This design was run with modified .lib files in place of the original ASAP7 PDK's. Gate delays, capacitances and power were changed (see the excerpt below), so these are not the results of the original ASAP7. The PDK's .lef, .gds and wire RC files are unchanged.

--- src/rtl/elm_pkg.sv ---
// Shared definitions for the ELM hidden-layer datapath: FSM encodings and default operand widths.
package elm_pkg;

  localparam int ELM_N = 16;
  localparam int ELM_M = 16;

  typedef enum logic [1:0] {
    IDLE = 2'd0,
    CALC = 2'd1,
    DONE = 2'd2
  } state_t;

endpackage : elm_pkg

--- src/rtl/mul_step_unit.sv ---
// One radix-2 multiply iteration on {acc, Q[, q_m1]}: conditional add/sub of the multiplicand, then shift right.
// BOOTH_SIGNED_EN selects two's-complement Booth recoding; otherwise unsigned shift-add.
module mul_step_unit
  import elm_pkg::*;
#(
  parameter int N = ELM_N,
  parameter int M = ELM_M
) (
  input  logic [N-1:0] i_mcand,
  input  logic [N:0]   i_acc,
  input  logic [M-1:0] i_q,
`ifdef BOOTH_SIGNED_EN
  input  logic         i_q_m1,
  output logic         o_q_m1,
`endif
  output logic [N:0]   o_acc,
  output logic [M-1:0] o_q
);

  logic [N:0] w_sum;

`ifdef BOOTH_SIGNED_EN
  logic [N:0] w_sext;

  assign w_sext = {i_mcand[N-1], i_mcand};

  // NOTE: every signal written here gets a default first, so no path can leave it unassigned and infer a latch.
  always_comb begin
    w_sum = i_acc;
    case ({i_q[0], i_q_m1})
      2'b01:   w_sum = i_acc + w_sext;
      2'b10:   w_sum = i_acc - w_sext;
      default: w_sum = i_acc;
    endcase
  end

  // Arithmetic shift: the sign bit of the partial sum refills the top.
  assign o_acc  = {w_sum[N], w_sum[N:1]};
  assign o_q    = {w_sum[0], i_q[M-1:1]};
  assign o_q_m1 = i_q[0];
`else
  // The extra accumulator bit serves as the carry out of the add.
  assign w_sum = i_acc + (i_q[0] ? {1'b0, i_mcand} : '0);

  assign o_acc = {1'b0, w_sum[N:1]};
  assign o_q   = {w_sum[0], i_q[M-1:1]};
`endif

endmodule : mul_step_unit

--- src/rtl/shift_add_multiplier.sv ---
// Sequential radix-2 multiplier, one multiplier bit per clock, start/done handshake; latency M+1 clocks.
// Build option BOOTH_SIGNED_EN: signed Booth radix-2 instead of unsigned shift-add (same ports and timing).
module shift_add_multiplier
  import elm_pkg::*;
#(
  parameter int N = ELM_N,
  parameter int M = ELM_M
) (
  input  logic           clk,
  input  logic           rst,
  input  logic           srst,
  input  logic           start,
  input  logic [N-1:0]   multiplicand,
  input  logic [M-1:0]   multiplier,
  output logic           ready,
  output logic           busy,
  output logic           done,
  output logic [N+M-1:0] product
);

  localparam int            CW   = $clog2(M + 1);
  localparam logic [CW-1:0] LAST = CW'(M - 1);

  state_t         r_state;
  state_t         w_state_nxt;
  logic [N-1:0]   r_mcand;
  logic [N:0]     r_acc;
  logic [N:0]     w_acc_nxt;
  logic [M-1:0]   r_q;
  logic [M-1:0]   w_q_nxt;
  logic [CW-1:0]  r_count;
  logic [N+M-1:0] r_product;
  logic           w_accept;
  logic           w_step;
  logic           w_last;
`ifdef BOOTH_SIGNED_EN
  logic           r_q_m1;
  logic           w_q_m1_nxt;
`endif

  mul_step_unit #(
    .N (N),
    .M (M)
  ) u_step (
    .i_mcand (r_mcand),
    .i_acc   (r_acc),
    .i_q     (r_q),
`ifdef BOOTH_SIGNED_EN
    .i_q_m1  (r_q_m1),
    .o_q_m1  (w_q_m1_nxt),
`endif
    .o_acc   (w_acc_nxt),
    .o_q     (w_q_nxt)
  );

  // NOTE: sequential state uses non-blocking assignments so every register samples pre-edge values.
  always_ff @(posedge clk) begin
    if (rst || srst) r_state <= IDLE;
    else             r_state <= w_state_nxt;
  end

  always_comb begin
    w_state_nxt = r_state;
    ready       = 1'b0;
    busy        = 1'b0;
    done        = 1'b0;
    w_accept    = 1'b0;
    w_step      = 1'b0;
    w_last      = 1'b0;
    case (r_state)
      IDLE: begin
        ready    = 1'b1;
        w_accept = start;
        if (start) w_state_nxt = CALC;
      end
      CALC: begin
        busy   = 1'b1;
        w_step = 1'b1;
        if (r_count == LAST) begin
          w_last      = 1'b1;
          w_state_nxt = DONE;
        end
      end
      DONE: begin
        ready       = 1'b1;
        done        = 1'b1;
        w_accept    = start;
        w_state_nxt = start ? CALC : IDLE;
      end
      default: w_state_nxt = IDLE;
    endcase
  end

  // Product only changes on the final step, so it holds across idle and back-to-back starts.
  always_ff @(posedge clk) begin
    if (rst || srst) begin
      r_mcand   <= '0;
      r_acc     <= '0;
      r_q       <= '0;
      r_count   <= '0;
      r_product <= '0;
`ifdef BOOTH_SIGNED_EN
      r_q_m1    <= 1'b0;
`endif
    end else if (w_accept) begin
      r_mcand <= multiplicand;
      r_acc   <= '0;
      r_q     <= multiplier;
      r_count <= '0;
`ifdef BOOTH_SIGNED_EN
      r_q_m1  <= 1'b0;
`endif
    end else if (w_step) begin
      r_acc   <= w_acc_nxt;
      r_q     <= w_q_nxt;
      r_count <= r_count + CW'(1);
`ifdef BOOTH_SIGNED_EN
      r_q_m1  <= w_q_m1_nxt;
`endif
      if (w_last) r_product <= {w_acc_nxt[N-1:0], w_q_nxt};
    end
  end

  assign product = r_product;

endmodule : shift_add_multiplier

--- config.mk ---
export PLATFORM = asap7
export DESIGN_NAME = shift_add_multiplier
export DESIGN_NICKNAME = d
export VERILOG_FILES = /design/src/rtl/elm_pkg.sv /design/src/rtl/mul_step_unit.sv /design/src/rtl/shift_add_multiplier.sv
export SDC_FILE = /design/constraint.sdc
export NUM_CORES = 1
export LEC_CHECK = 0
export BUFFER_PORTS_ARGS = -buffer_cell BUFx2_ASAP7_75t_R
export CAP_MARGIN = 10
export CELL_PAD_IN_SITES_DETAIL_PLACEMENT = 0
export CELL_PAD_IN_SITES_GLOBAL_PLACEMENT = 1
export CORE_MARGIN = 1
export CORE_UTILIZATION = 50
export CORNER = WC
export CTS_CLUSTER_SIZE = 25
export DETAILED_ROUTE_END_ITERATION = 10
export GPL_TIMING_DRIVEN = 0
export PLACE_DENSITY_LB_ADDON = 0.25
export SYNTH_ARGS = -nofsm -noshare
export SYNTH_HDL_FRONTEND = slang
export SYNTH_SLANG_ARGS = --single-unit
export WC_NLDM_LIB_FILES = /design/modified/asap7sc7p5t_AO_RVT_SS_nldm_211120.lib /design/modified/asap7sc7p5t_INVBUF_RVT_SS_nldm_220122.lib /design/modified/asap7sc7p5t_OA_RVT_SS_nldm_211120.lib /design/modified/asap7sc7p5t_SIMPLE_RVT_SS_nldm_211120.lib /design/modified/asap7sc7p5t_SEQ_RVT_SS_nldm_220123.lib
--- constraint.sdc ---
# times in ps, capacitances in fF
create_clock -name clk -period 1240 [get_ports clk]
set_input_delay 310 -clock clk [delete_from_list [all_inputs] [get_ports clk]]
set_output_delay 310 -clock clk [all_outputs]
set_load 2 [all_outputs]
--- asap7_excerpts/config.mk ---
# From asap7/config.mk (excerpt)
# A value set with ?= is a default, which the design's own settings replace.
export DONT_USE_CELLS          = *x1p*_ASAP7* *xp*_ASAP7*
export DONT_USE_CELLS          += SDF* ICG*
export MIN_ROUTING_LAYER       ?= M2
export MIN_CLK_ROUTING_LAYER   ?= M4
export MAX_ROUTING_LAYER       ?= M7
--- asap7_excerpts/tech.lef ---
# From asap7/lef/asap7_tech_1x_201209.lef (excerpt)
LAYER M2
  TYPE ROUTING ;
  DIRECTION HORIZONTAL ;
  WIDTH 0.018 ;
  PITCH 0.045 0.036 ;
END M2
LAYER M3
  TYPE ROUTING ;
  DIRECTION VERTICAL ;
  PITCH 0.036 ;
  WIDTH 0.018 ;
END M3
LAYER M4
  TYPE ROUTING ;
  DIRECTION HORIZONTAL ;
  PITCH 0.048 ;
  WIDTH 0.024 ;
END M4
LAYER M5
  TYPE ROUTING ;
  DIRECTION VERTICAL ;
  PITCH 0.048 ;
  WIDTH 0.024 ;
END M5
LAYER M6
  TYPE ROUTING ;
  DIRECTION HORIZONTAL ;
  PITCH 0.064 ;
  WIDTH 0.032 ;
END M6
LAYER M7
  TYPE ROUTING ;
  DIRECTION VERTICAL ;
  PITCH 0.064 ;
  WIDTH 0.032 ;
  TYPE ROUTING ;
  DIRECTION VERTICAL ;
END M7
# From asap7/lef/asap7sc7p5t_28_R_1x_220121a.lef (excerpt)
SITE asap7sc7p5t
  CLASS CORE ;
  SIZE 0.054 BY 0.270 ;
END asap7sc7p5t
--- asap7_excerpts/setRC.tcl ---
# From asap7/setRC.tcl (excerpt)
# Resistance in kohm and capacitance in fF, per um of wire. Final timing uses extracted values instead.
set_layer_rc -layer M2 -resistance 4.62311E-02 -capacitance 1.84542E-01
set_layer_rc -layer M3 -resistance 3.63251E-02 -capacitance 1.53955E-01
set_layer_rc -layer M4 -resistance 2.03083E-02 -capacitance 1.89434E-01
set_layer_rc -layer M5 -resistance 1.93005E-02 -capacitance 1.71593E-01
set_layer_rc -layer M6 -resistance 1.18619E-02 -capacitance 1.76146E-01
set_layer_rc -layer M7 -resistance 1.25311E-02 -capacitance 1.47030E-01
set_wire_rc -signal -resistance 3.23151E-02 -capacitance 1.73323E-01
set_wire_rc -clock -resistance 5.13971E-02 -capacitance 1.44549E-01
--- asap7_excerpts/modified/cells.lib ---
/* modified .lib (not the original values) */
/* An excerpt, not the whole library; the values are the modified ones that the flow read. Cells:
   for some kinds of gate, the type with the most total area after synthesis. Some cells of the
   worst setup path after synthesis are included. Some of that path's arcs have their delay table,
   with only the index points near the path's slews and loads. Of an arc's conditions, only those
   that set its delay on the path are kept. Further tables are examples, with their first few index
   points only. Units and nominal conditions, the same in each file, are given once. Other cells,
   attributes and tables are omitted. */
/* /design/modified/asap7sc7p5t_AO_RVT_SS_nldm_211120.lib (modified) */
library (asap7sc7p5t_AO_RVT_SS_nldm_211120) {
  delay_model : table_lookup;
  capacitive_load_unit (1,ff);
  leakage_power_unit : "1pW";
  time_unit : "1ps";
  voltage_unit : "1V";
  input_threshold_pct_fall : 50;
  input_threshold_pct_rise : 50;
  nom_voltage : 0.63;
  output_threshold_pct_fall : 50;
  output_threshold_pct_rise : 50;
  slew_lower_threshold_pct_fall : 10;
  slew_lower_threshold_pct_rise : 10;
  slew_upper_threshold_pct_fall : 90;
  slew_upper_threshold_pct_rise : 90;
  lu_table_template (delay_template_7x7_x1) {
    variable_1 : input_net_transition;
    variable_2 : total_output_net_capacitance;
  }
  cell (AO211x2_ASAP7_75t_R) {
    area : 0.23328;
    pin (Y) {
      direction : output;
      function : "(A1 * A2) + (B) + (C)";
      timing () {
        related_pin : "B";
        timing_sense : positive_unate;
        timing_type : combinational;
        when : "(A1 * !A2 * !C)";
        cell_rise (delay_template_7x7_x1) {
          index_1 ("10, 20");
          index_2 ("1.44, 2.88");
          values ( \
            "30.425, 35.6034", \
            "33.5888, 38.7569" \
          );
        }
      }
    }
    pin (A1) {
      direction : input;
      capacitance : 1.12191;
    }
    pin (A2) {
      direction : input;
      capacitance : 1.05599;
    }
    pin (B) {
      direction : input;
      capacitance : 1.02144;
    }
    pin (C) {
      direction : input;
      capacitance : 1.07428;
    }
  }
  cell (AO221x1_ASAP7_75t_R) {
    area : 0.1458;
    leakage_power () {
      value : 1024.75;
    }
    pin (Y) {
      direction : output;
      function : "(A1 * A2) + (B1 * B2) + (C)";
    }
    pin (A1) {
      direction : input;
      capacitance : 0.581416;
    }
    pin (A2) {
      direction : input;
      capacitance : 0.538208;
    }
    pin (B1) {
      direction : input;
      capacitance : 0.643262;
    }
    pin (B2) {
      direction : input;
      capacitance : 0.599911;
    }
    pin (C) {
      direction : input;
      capacitance : 0.5957;
    }
  }
}
/* /design/modified/asap7sc7p5t_INVBUF_RVT_SS_nldm_220122.lib (modified) */
library (asap7sc7p5t_INVBUF_RVT_SS_nldm_211120) {
  lu_table_template (delay_template_7x7_x1) {
    variable_1 : input_net_transition;
    variable_2 : total_output_net_capacitance;
  }
  power_lut_template (power_template_7x7_x1) {
    variable_1 : input_transition_time;
    variable_2 : total_output_net_capacitance;
  }
  cell (BUFx2_ASAP7_75t_R) {
    area : 0.0729;
    leakage_power () {
      value : 1697.31;
    }
    pin (Y) {
      direction : output;
      function : "A";
      timing () {
        related_pin : "A";
        timing_sense : positive_unate;
        timing_type : combinational;
        cell_rise (delay_template_7x7_x1) {
          index_1 ("5, 10");
          index_2 ("1.44, 2.88");
          values ( \
            "20.746, 25.2491", \
            "22.3586, 26.8818" \
          );
        }
      }
      internal_power () {
        related_pin : "A";
        rise_power (power_template_7x7_x1) {
          index_1 ("5, 10, 20");
          index_2 ("1.44, 2.88, 5.76");
          values ( \
            "0.125979, 0.131717, 0.136208", \
            "0.124238, 0.129783, 0.134322", \
            "0.120406, 0.125105, 0.129897" \
          );
        }
      }
    }
    pin (A) {
      direction : input;
      capacitance : 0.622995;
    }
  }
  cell (INVx1_ASAP7_75t_R) {
    area : 0.04374;
    leakage_power () {
      value : 473.796;
    }
    pin (Y) {
      direction : output;
      function : "!A";
      timing () {
        related_pin : "A";
        timing_sense : negative_unate;
        timing_type : combinational;
        cell_rise (delay_template_7x7_x1) {
          index_1 ("5, 10, 20");
          index_2 ("0.72, 1.44");
          values ( \
            "5.56418, 8.18905", \
            "6.55508, 9.19806", \
            "8.5176, 11.2161" \
          );
        }
      }
    }
    pin (A) {
      direction : input;
      capacitance : 0.665581;
    }
  }
}
/* /design/modified/asap7sc7p5t_OA_RVT_SS_nldm_211120.lib (modified) */
library (asap7sc7p5t_OA_RVT_SS_nldm_211120) {
  lu_table_template (delay_template_7x7_x1) {
    variable_1 : input_net_transition;
    variable_2 : total_output_net_capacitance;
  }
  power_lut_template (power_template_7x7_x1) {
    variable_1 : input_transition_time;
    variable_2 : total_output_net_capacitance;
  }
  cell (OA211x2_ASAP7_75t_R) {
    area : 0.11664;
    leakage_power () {
      value : 1526.41;
    }
    pin (Y) {
      direction : output;
      function : "(A1 * B * C) + (A2 * B * C)";
      timing () {
        related_pin : "B";
        timing_sense : positive_unate;
        timing_type : combinational;
        when : "(A1 * !A2 * C)";
        cell_rise (delay_template_7x7_x1) {
          index_1 ("10, 20");
          index_2 ("1.44, 2.88");
          values ( \
            "22.9476, 26.6654", \
            "24.4539, 28.1679" \
          );
        }
      }
      internal_power () {
        related_pin : "C";
        when : "(!A1 * A2 * B)";
        rise_power (power_template_7x7_x1) {
          index_1 ("5, 10");
          index_2 ("1.44, 2.88");
          values ( \
            "0.0951746, 0.0976688", \
            "0.0947272, 0.0972286" \
          );
        }
      }
    }
    pin (A1) {
      direction : input;
      capacitance : 0.466094;
    }
    pin (A2) {
      direction : input;
      capacitance : 0.495845;
    }
    pin (B) {
      direction : input;
      capacitance : 0.37589;
    }
    pin (C) {
      direction : input;
      capacitance : 0.386411;
    }
  }
}
/* /design/modified/asap7sc7p5t_SIMPLE_RVT_SS_nldm_211120.lib (modified) */
library (asap7sc7p5t_SIMPLE_RVT_SS_nldm_211120) {
  lu_table_template (delay_template_7x7_x1) {
    variable_1 : input_net_transition;
    variable_2 : total_output_net_capacitance;
  }
  cell (AND2x2_ASAP7_75t_R) {
    area : 0.08748;
    leakage_power () {
      value : 1332.49;
    }
    pin (Y) {
      direction : output;
      function : "(A * B)";
      timing () {
        related_pin : "B";
        timing_sense : positive_unate;
        timing_type : combinational;
        cell_rise (delay_template_7x7_x1) {
          index_1 ("40, 80, 160, 320");
          index_2 ("1.44, 2.88");
          values ( \
            "39.9376, 45.6939", \
            "49.336, 55.2622", \
            "62.2569, 68.4226", \
            "78.9143, 85.7697" \
          );
        }
      }
    }
    pin (A) {
      direction : input;
      capacitance : 0.536995;
    }
    pin (B) {
      direction : input;
      capacitance : 0.588466;
    }
  }
  cell (AND3x1_ASAP7_75t_R) {
    area : 0.08748;
    pin (Y) {
      direction : output;
      function : "(A * B * C)";
      timing () {
        related_pin : "C";
        timing_sense : positive_unate;
        timing_type : combinational;
        cell_rise (delay_template_7x7_x1) {
          index_1 ("40, 80, 160");
          index_2 ("2.88, 5.76, 11.52");
          values ( \
            "58.4952, 77.8555, 115.619", \
            "65.1726, 84.738, 122.535", \
            "75.1841, 94.9085, 133.093" \
          );
        }
      }
    }
    pin (A) {
      direction : input;
      capacitance : 0.658402;
    }
    pin (B) {
      direction : input;
      capacitance : 0.61336;
    }
    pin (C) {
      direction : input;
      capacitance : 0.612412;
    }
  }
  cell (MAJx2_ASAP7_75t_R) {
    area : 0.13122;
    leakage_power () {
      value : 2852.09;
    }
    pin (Y) {
      direction : output;
      function : "(A * B) + (A * C) + (B * C)";
      timing () {
        related_pin : "A";
        timing_sense : positive_unate;
        timing_type : combinational;
        cell_rise (delay_template_7x7_x1) {
          index_1 ("5, 10, 20");
          index_2 ("1.44, 2.88");
          values ( \
            "17.7576, 21.0557", \
            "18.6118, 21.9008", \
            "20.4022, 23.6839" \
          );
        }
      }
    }
    pin (A) {
      direction : input;
      capacitance : 0.572556;
    }
    pin (B) {
      direction : input;
      capacitance : 1.07762;
    }
    pin (C) {
      direction : input;
      capacitance : 0.9091;
    }
  }
  cell (NAND2x1_ASAP7_75t_R) {
    area : 0.08748;
    leakage_power () {
      value : 560.945;
    }
    pin (Y) {
      direction : output;
      function : "(!A) + (!B)";
      timing () {
        related_pin : "A";
        timing_sense : negative_unate;
        timing_type : combinational;
        cell_rise (delay_template_7x7_x1) {
          index_1 ("5, 10");
          index_2 ("0.72, 1.44, 2.88");
          values ( \
            "13.4356, 17.6959, 26.0369", \
            "14.9114, 19.2082, 27.5839" \
          );
        }
      }
    }
    pin (A) {
      direction : input;
      capacitance : 1.01739;
    }
    pin (B) {
      direction : input;
      capacitance : 1.01689;
    }
  }
  cell (NOR2x1_ASAP7_75t_R) {
    area : 0.08748;
    leakage_power () {
      value : 865.619;
    }
    pin (Y) {
      direction : output;
      function : "(!A * !B)";
      timing () {
        related_pin : "A";
        timing_sense : negative_unate;
        timing_type : combinational;
        cell_rise (delay_template_7x7_x1) {
          index_1 ("5, 10");
          index_2 ("5.76, 11.52");
          values ( \
            "41.9554, 75.2211", \
            "43.5288, 76.8212" \
          );
        }
      }
    }
    pin (A) {
      direction : input;
      capacitance : 0.959009;
    }
    pin (B) {
      direction : input;
      capacitance : 0.974767;
    }
  }
  cell (OR2x2_ASAP7_75t_R) {
    area : 0.08748;
    leakage_power () {
      value : 1274.9;
    }
    pin (Y) {
      direction : output;
      function : "(A) + (B)";
      timing () {
        related_pin : "A";
        timing_sense : positive_unate;
        timing_type : combinational;
        cell_rise (delay_template_7x7_x1) {
          index_1 ("5, 10, 20");
          index_2 ("1.44, 2.88, 5.76");
          values ( \
            "16.963, 20.4134, 26.6584", \
            "18.1875, 21.6347, 27.8993", \
            "20.5077, 23.946, 30.1956" \
          );
        }
      }
    }
    pin (A) {
      direction : input;
      capacitance : 0.473034;
    }
    pin (B) {
      direction : input;
      capacitance : 0.486821;
    }
  }
  cell (XNOR2x2_ASAP7_75t_R) {
    area : 0.16038;
    leakage_power () {
      value : 2164.77;
    }
    pin (Y) {
      direction : output;
      function : "(A * B) + (!A * !B)";
      timing () {
        related_pin : "A";
        timing_sense : positive_unate;
        timing_type : combinational;
        when : "B";
        cell_rise (delay_template_7x7_x1) {
          index_1 ("5, 10");
          index_2 ("1.44, 2.88, 5.76");
          values ( \
            "26.103, 30.9203, 39.2438", \
            "27.1863, 32.0053, 40.3296" \
          );
        }
      }
    }
    pin (A) {
      direction : input;
      capacitance : 1.06459;
    }
    pin (B) {
      direction : input;
      capacitance : 1.01337;
    }
  }
}
/* /design/modified/asap7sc7p5t_SEQ_RVT_SS_nldm_220123.lib (modified) */
library (asap7sc7p5t_SEQ_RVT_SS_nldm_220123) {
  lu_table_template (delay_template_7x7) {
    variable_1 : input_net_transition;
    variable_2 : total_output_net_capacitance;
  }
  power_lut_template (passive_power_template_7x1) {
    variable_1 : input_transition_time;
  }
  cell (DFFHQNx1_ASAP7_75t_R) {
    area : 0.2916;
    leakage_power () {
      value : 1763.01;
    }
    pin (QN) {
      direction : output;
      function : "IQN";
      timing () {
        related_pin : "CLK";
        timing_sense : non_unate;
        timing_type : rising_edge;
        cell_rise (delay_template_7x7) {
          index_1 ("5, 10");
          index_2 ("0.72, 1.44");
          values ( \
            "48.2255, 53.5743", \
            "49.4903, 54.8355" \
          );
        }
      }
    }
    pin (CLK) {
      direction : input;
      capacitance : 0.477903;
      internal_power () {
        when : "(!D * !QN)";
        fall_power (passive_power_template_7x1) {
          index_1 ("5, 10");
          values ( \
            "0.38812, 0.386311" \
          );
        }
      }
    }
    pin (D) {
      direction : input;
      capacitance : 0.561457;
    }
    ff (IQN,IQNN) {
      clocked_on : "CLK";
      next_state : "!D";
    }
  }
}
Results with the modified .lib:
# Cells and area after synthesis, for the excerpt's cell types
# synth_cell_usage
cell_type	count	area_um2
DFFHQNx1	87	25.369
OA211x2	49	5.715
BUFx2	68	4.957
NAND2x1	48	4.199
XNOR2x2	25	4.010
AND2x2	40	3.499
INVx1	75	3.280
AO221x1	19	2.770
NOR2x1	25	2.187
OR2x2	20	1.750
AND3x1	19	1.662
MAJx2	6	0.787
AO211x2	2	0.467
other types (25)	146	17.132
all cells	629	77.784

# Cell delays on the worst setup path before layout
# OpenSTA, ideal clock, no wires.
# synth_launch
path_type	input -> register
input_arrival_ps	310.0
# synth_path_arcs
cell_type	pins	edges	input_slew_ps	fanout	load_cap_fF	arc_delay_ps
NOR2x1	A->Y	fall->rise	0.0	10	6.22	43.0
AND3x1	C->Y	rise->rise	84.8	9	5.74	85.2
AND2x2	B->Y	rise->rise	91.0	1	0.38	46.7
OA211x2	B->Y	rise->rise	14.5	1	1.01	22.5
AO211x2	B->Y	rise->rise	12.8	1	0.56	28.1
# synth_path_end
arrival_time_ps	535.6
required_ps	1220.2
setup_slack_ps	684.6

Results with the modified .lib:
==> flow_summary.yaml <==
worst_setup_path:
  crit_path_start: "r_state[0]$_SDFFE_PP0P_"
  r2r_slack_ps: 632
  path_class: "flop to output port"
  end_kind: "output port"
  cp_max_fo: 10
  r2r-start: "r_q[0]$_SDFFE_PP0P_"
  arrival_ps: 389
  worstPathRequired_ps: 930
  critical_path.startpoint_type: "flop"
logic_synthesis:
  synth-main-ff-cell: "DFFHQNx1"
  synth_cell_types: 38
  async_flop_share: 0
  syn-num-nets: 666
  syn_area_sq_um: 77.8
  synth_warnings: 1
  ys_seq_area_frac: 0.326
  postSynthCellCount: 629
  ys_ff_latch: 87
  syn_area_per_cell_sq_um: 0.124
finish:
  area_growth_pct: 12.1
  mostFrequentLayoutCell: "BUFx2"
  n_fill_cell: 781
  fin_util: 0.578
  stdcell_count: 805
  fin_nets: 747
  drive_above_1_share: 0.473
  antenna_cells: 0
  final_cell_mix: "138 x BUFx2, 87 x DFFHQNx1, 75 x INVx1"
global_routing:
  grt_pass1_vias: 5234
  grt_usage: 0.0949
  grt_pass1_wl_mm: 2.53
  grt_overflow: 0
  grt_max_degree: 17
placed_design:
  place.port_buffers: 70
  gp_congestion: 0.560
  hpwl_mm: 1.25
  preCtsSetupSlack_ps: 616
  place_inst: 789
sta:
  fin_worst_skew_ps: 7.89
  slew-limit-headroom: 0.524
  rsz0062_at_grt: "false"
  drv_slew: 0
  final.setup.worst_slack_ps: 541
  setup_viol: 0
  finalSetupTns_ps: 0
  worst_pin_slew_ps: 152
  fin_crit_sh: 0.564
  period_minus_slack_ps: 699
  max_freq_mhz: 1430
  hold_viol: 0
detailed_routing:
  wl_per_cell_microns: 2.01
  vias: 5732
  drt.antenna.violating_nets: 0
  routed_wl_mm: 1.62
  drt-pass1-iter-count: 4
  first_iter_violations: 80
  drcViolationCount: 0
  via_per_inst: 7.12
power_and_ir_drop:
  p_switching_uw: 36.7
  leakagePower_uw: 0.847
  clkPwrFrac: 0.356
  power_density_nw_per_um2: 1300
  power_uw: 113
  seqPwrFrac: 0.524
  ir_drop_v: 0.000477
  p_sw_frac: 0.324
  combinationalPowerShare: 0.120
  internal-power_uw: 75.8
clocking:
  hold_buffers: 0
  cts_resized: 0
  clock_latency_ps: 86
  cts_made_buffers: 9
  clock_path_buffers: 2
  cts_setup_buffers: 0
  clock_sinks: 87
  cts_root_buffer: "BUFx4"
  clk_pin_slew_ps: 40
  cts_tree: "done"
  htreeDepth: 3
floorplan:
  fp.dieW_microns: 14.5
  ios: 71
  die_y_microns: 14.5
  design.core.area_sq_um: 151
  die_area_sq_um: 209
  initial_core_util: 0.515
  row_count: 45
run:
  drv_cap: 0
outcome:
  status: "finished, final reports clean"
worst_hold_path:
  min-delay-start: "product[26]$_SDFFE_PP0P_"
  hp-class: "flop to flop"
==> synth_stat cells (5+ instances only) <==
cell type  count  area, sq um
AO221x1       19         2.77
DFFHQNx1      87         25.4
AOI21x1       19         2.22
NAND2x1       48         4.20
NOR2x1        25         2.19
INVx1         75         3.28
AO32x1         5        0.583
XOR2x2         8         1.28
BUFx2         68         4.96
MAJx2          6        0.787
OR2x2         20         1.75
XNOR2x2       25         4.01
AO21x1        30         2.62
OR3x1         16         1.40
OA211x2       49         5.72
AND3x1        19         1.66
OAI21x1       12         1.40
OA21x2        19         1.94
AND2x2        40         3.50
==> layer usage <==
metal  track usage  wire [microns]  vias up
M1               -               -     2253
M2           0.226             666     3124
M3           0.186             769      309
M4          0.0206             136       46
M5          0.0287              47        0
M6               0               0        0
M7               0               0        -
==> per-stage QoR <==
step	area (sq um)	hold slack, ps
floorplan	77.8	48.7
global placement	85.5	53.7
detailed placement	85.5	54.0
CTS	87.2	53.1
global route	87.2	55.5
finish	87.2	53.3
==> worst max-delay path: stages (launching register included) <==
cell and delay (ps):
DFFHQNx1 74, INVx1 31, NAND2x1 45, INVx1 44, BUFx2 65, BUFx2 41
==> logic make-up (layout without fill, tap and decap cells) <==
| group | count (synthesis) | count (layout) | share of synthesized area |
|---|---|---|---|
| AO/OA/AOI/OAI | 169 | 169 | 0.259 |
| buffers and inverters | 147 | 233 | 0.114 |
| adder cells (fa/ha/maj) | 7 | 7 | 0.0127 |
| XOR/XNOR | 33 | 33 | 0.0680 |
| AND/OR/NAND/NOR | 186 | 186 | 0.219 |
| flip-flops | 87 | 87 | 0.326 |
==> flip-flops by register name, summed over array words and instances, names as in the netlist <==
signal	flops
product	32
r_q	16
r_mcand	16
r_acc	16
r_state	2
r_count	5
==> layout make-up <==
class | instances | area (sq um) | share of cell area
sequential | 87 | 25.4 | 0.291
clock buffer | 10 | 1.09 | 0.0125
timing repair buffer | 70 | 5.10 | 0.0585
multi-input combinational | 395 | 43.5 | 0.499
clock inverter | 6 | 0.598 | 0.00686
inverter | 75 | 3.28 | 0.0376
tap | 90 | 2.62 | 0.0301
buffer | 72 | 5.60 | 0.0642
==> final timing paths <==
kind | to | cells past startpoint
max | busy | 5
min | product[26]$_SDFFE_PP0P_ | 1
max reg2reg | product[27]$_SDFFE_PP0P_ | 12
min reg2reg | product[26]$_SDFFE_PP0P_ | 1
==> power groups by stage <==
| stage | clock network [uW] | logic [uW] | registers [uW] |
|---|---|---|---|
| finish | 40.3 | 13.6 | 59.5 |
| global route | 42.7 | 14.3 | 59.6 |
| CTS | 40.6 | 13.6 | 59.5 |
| detailed placement | 0 | 13.6 | 61.8 |
| global placement | 0 | 13.5 | 61.8 |
| floorplan | 0 | 10.2 | 61.6 |
Power figures use the tool's default switching activity.
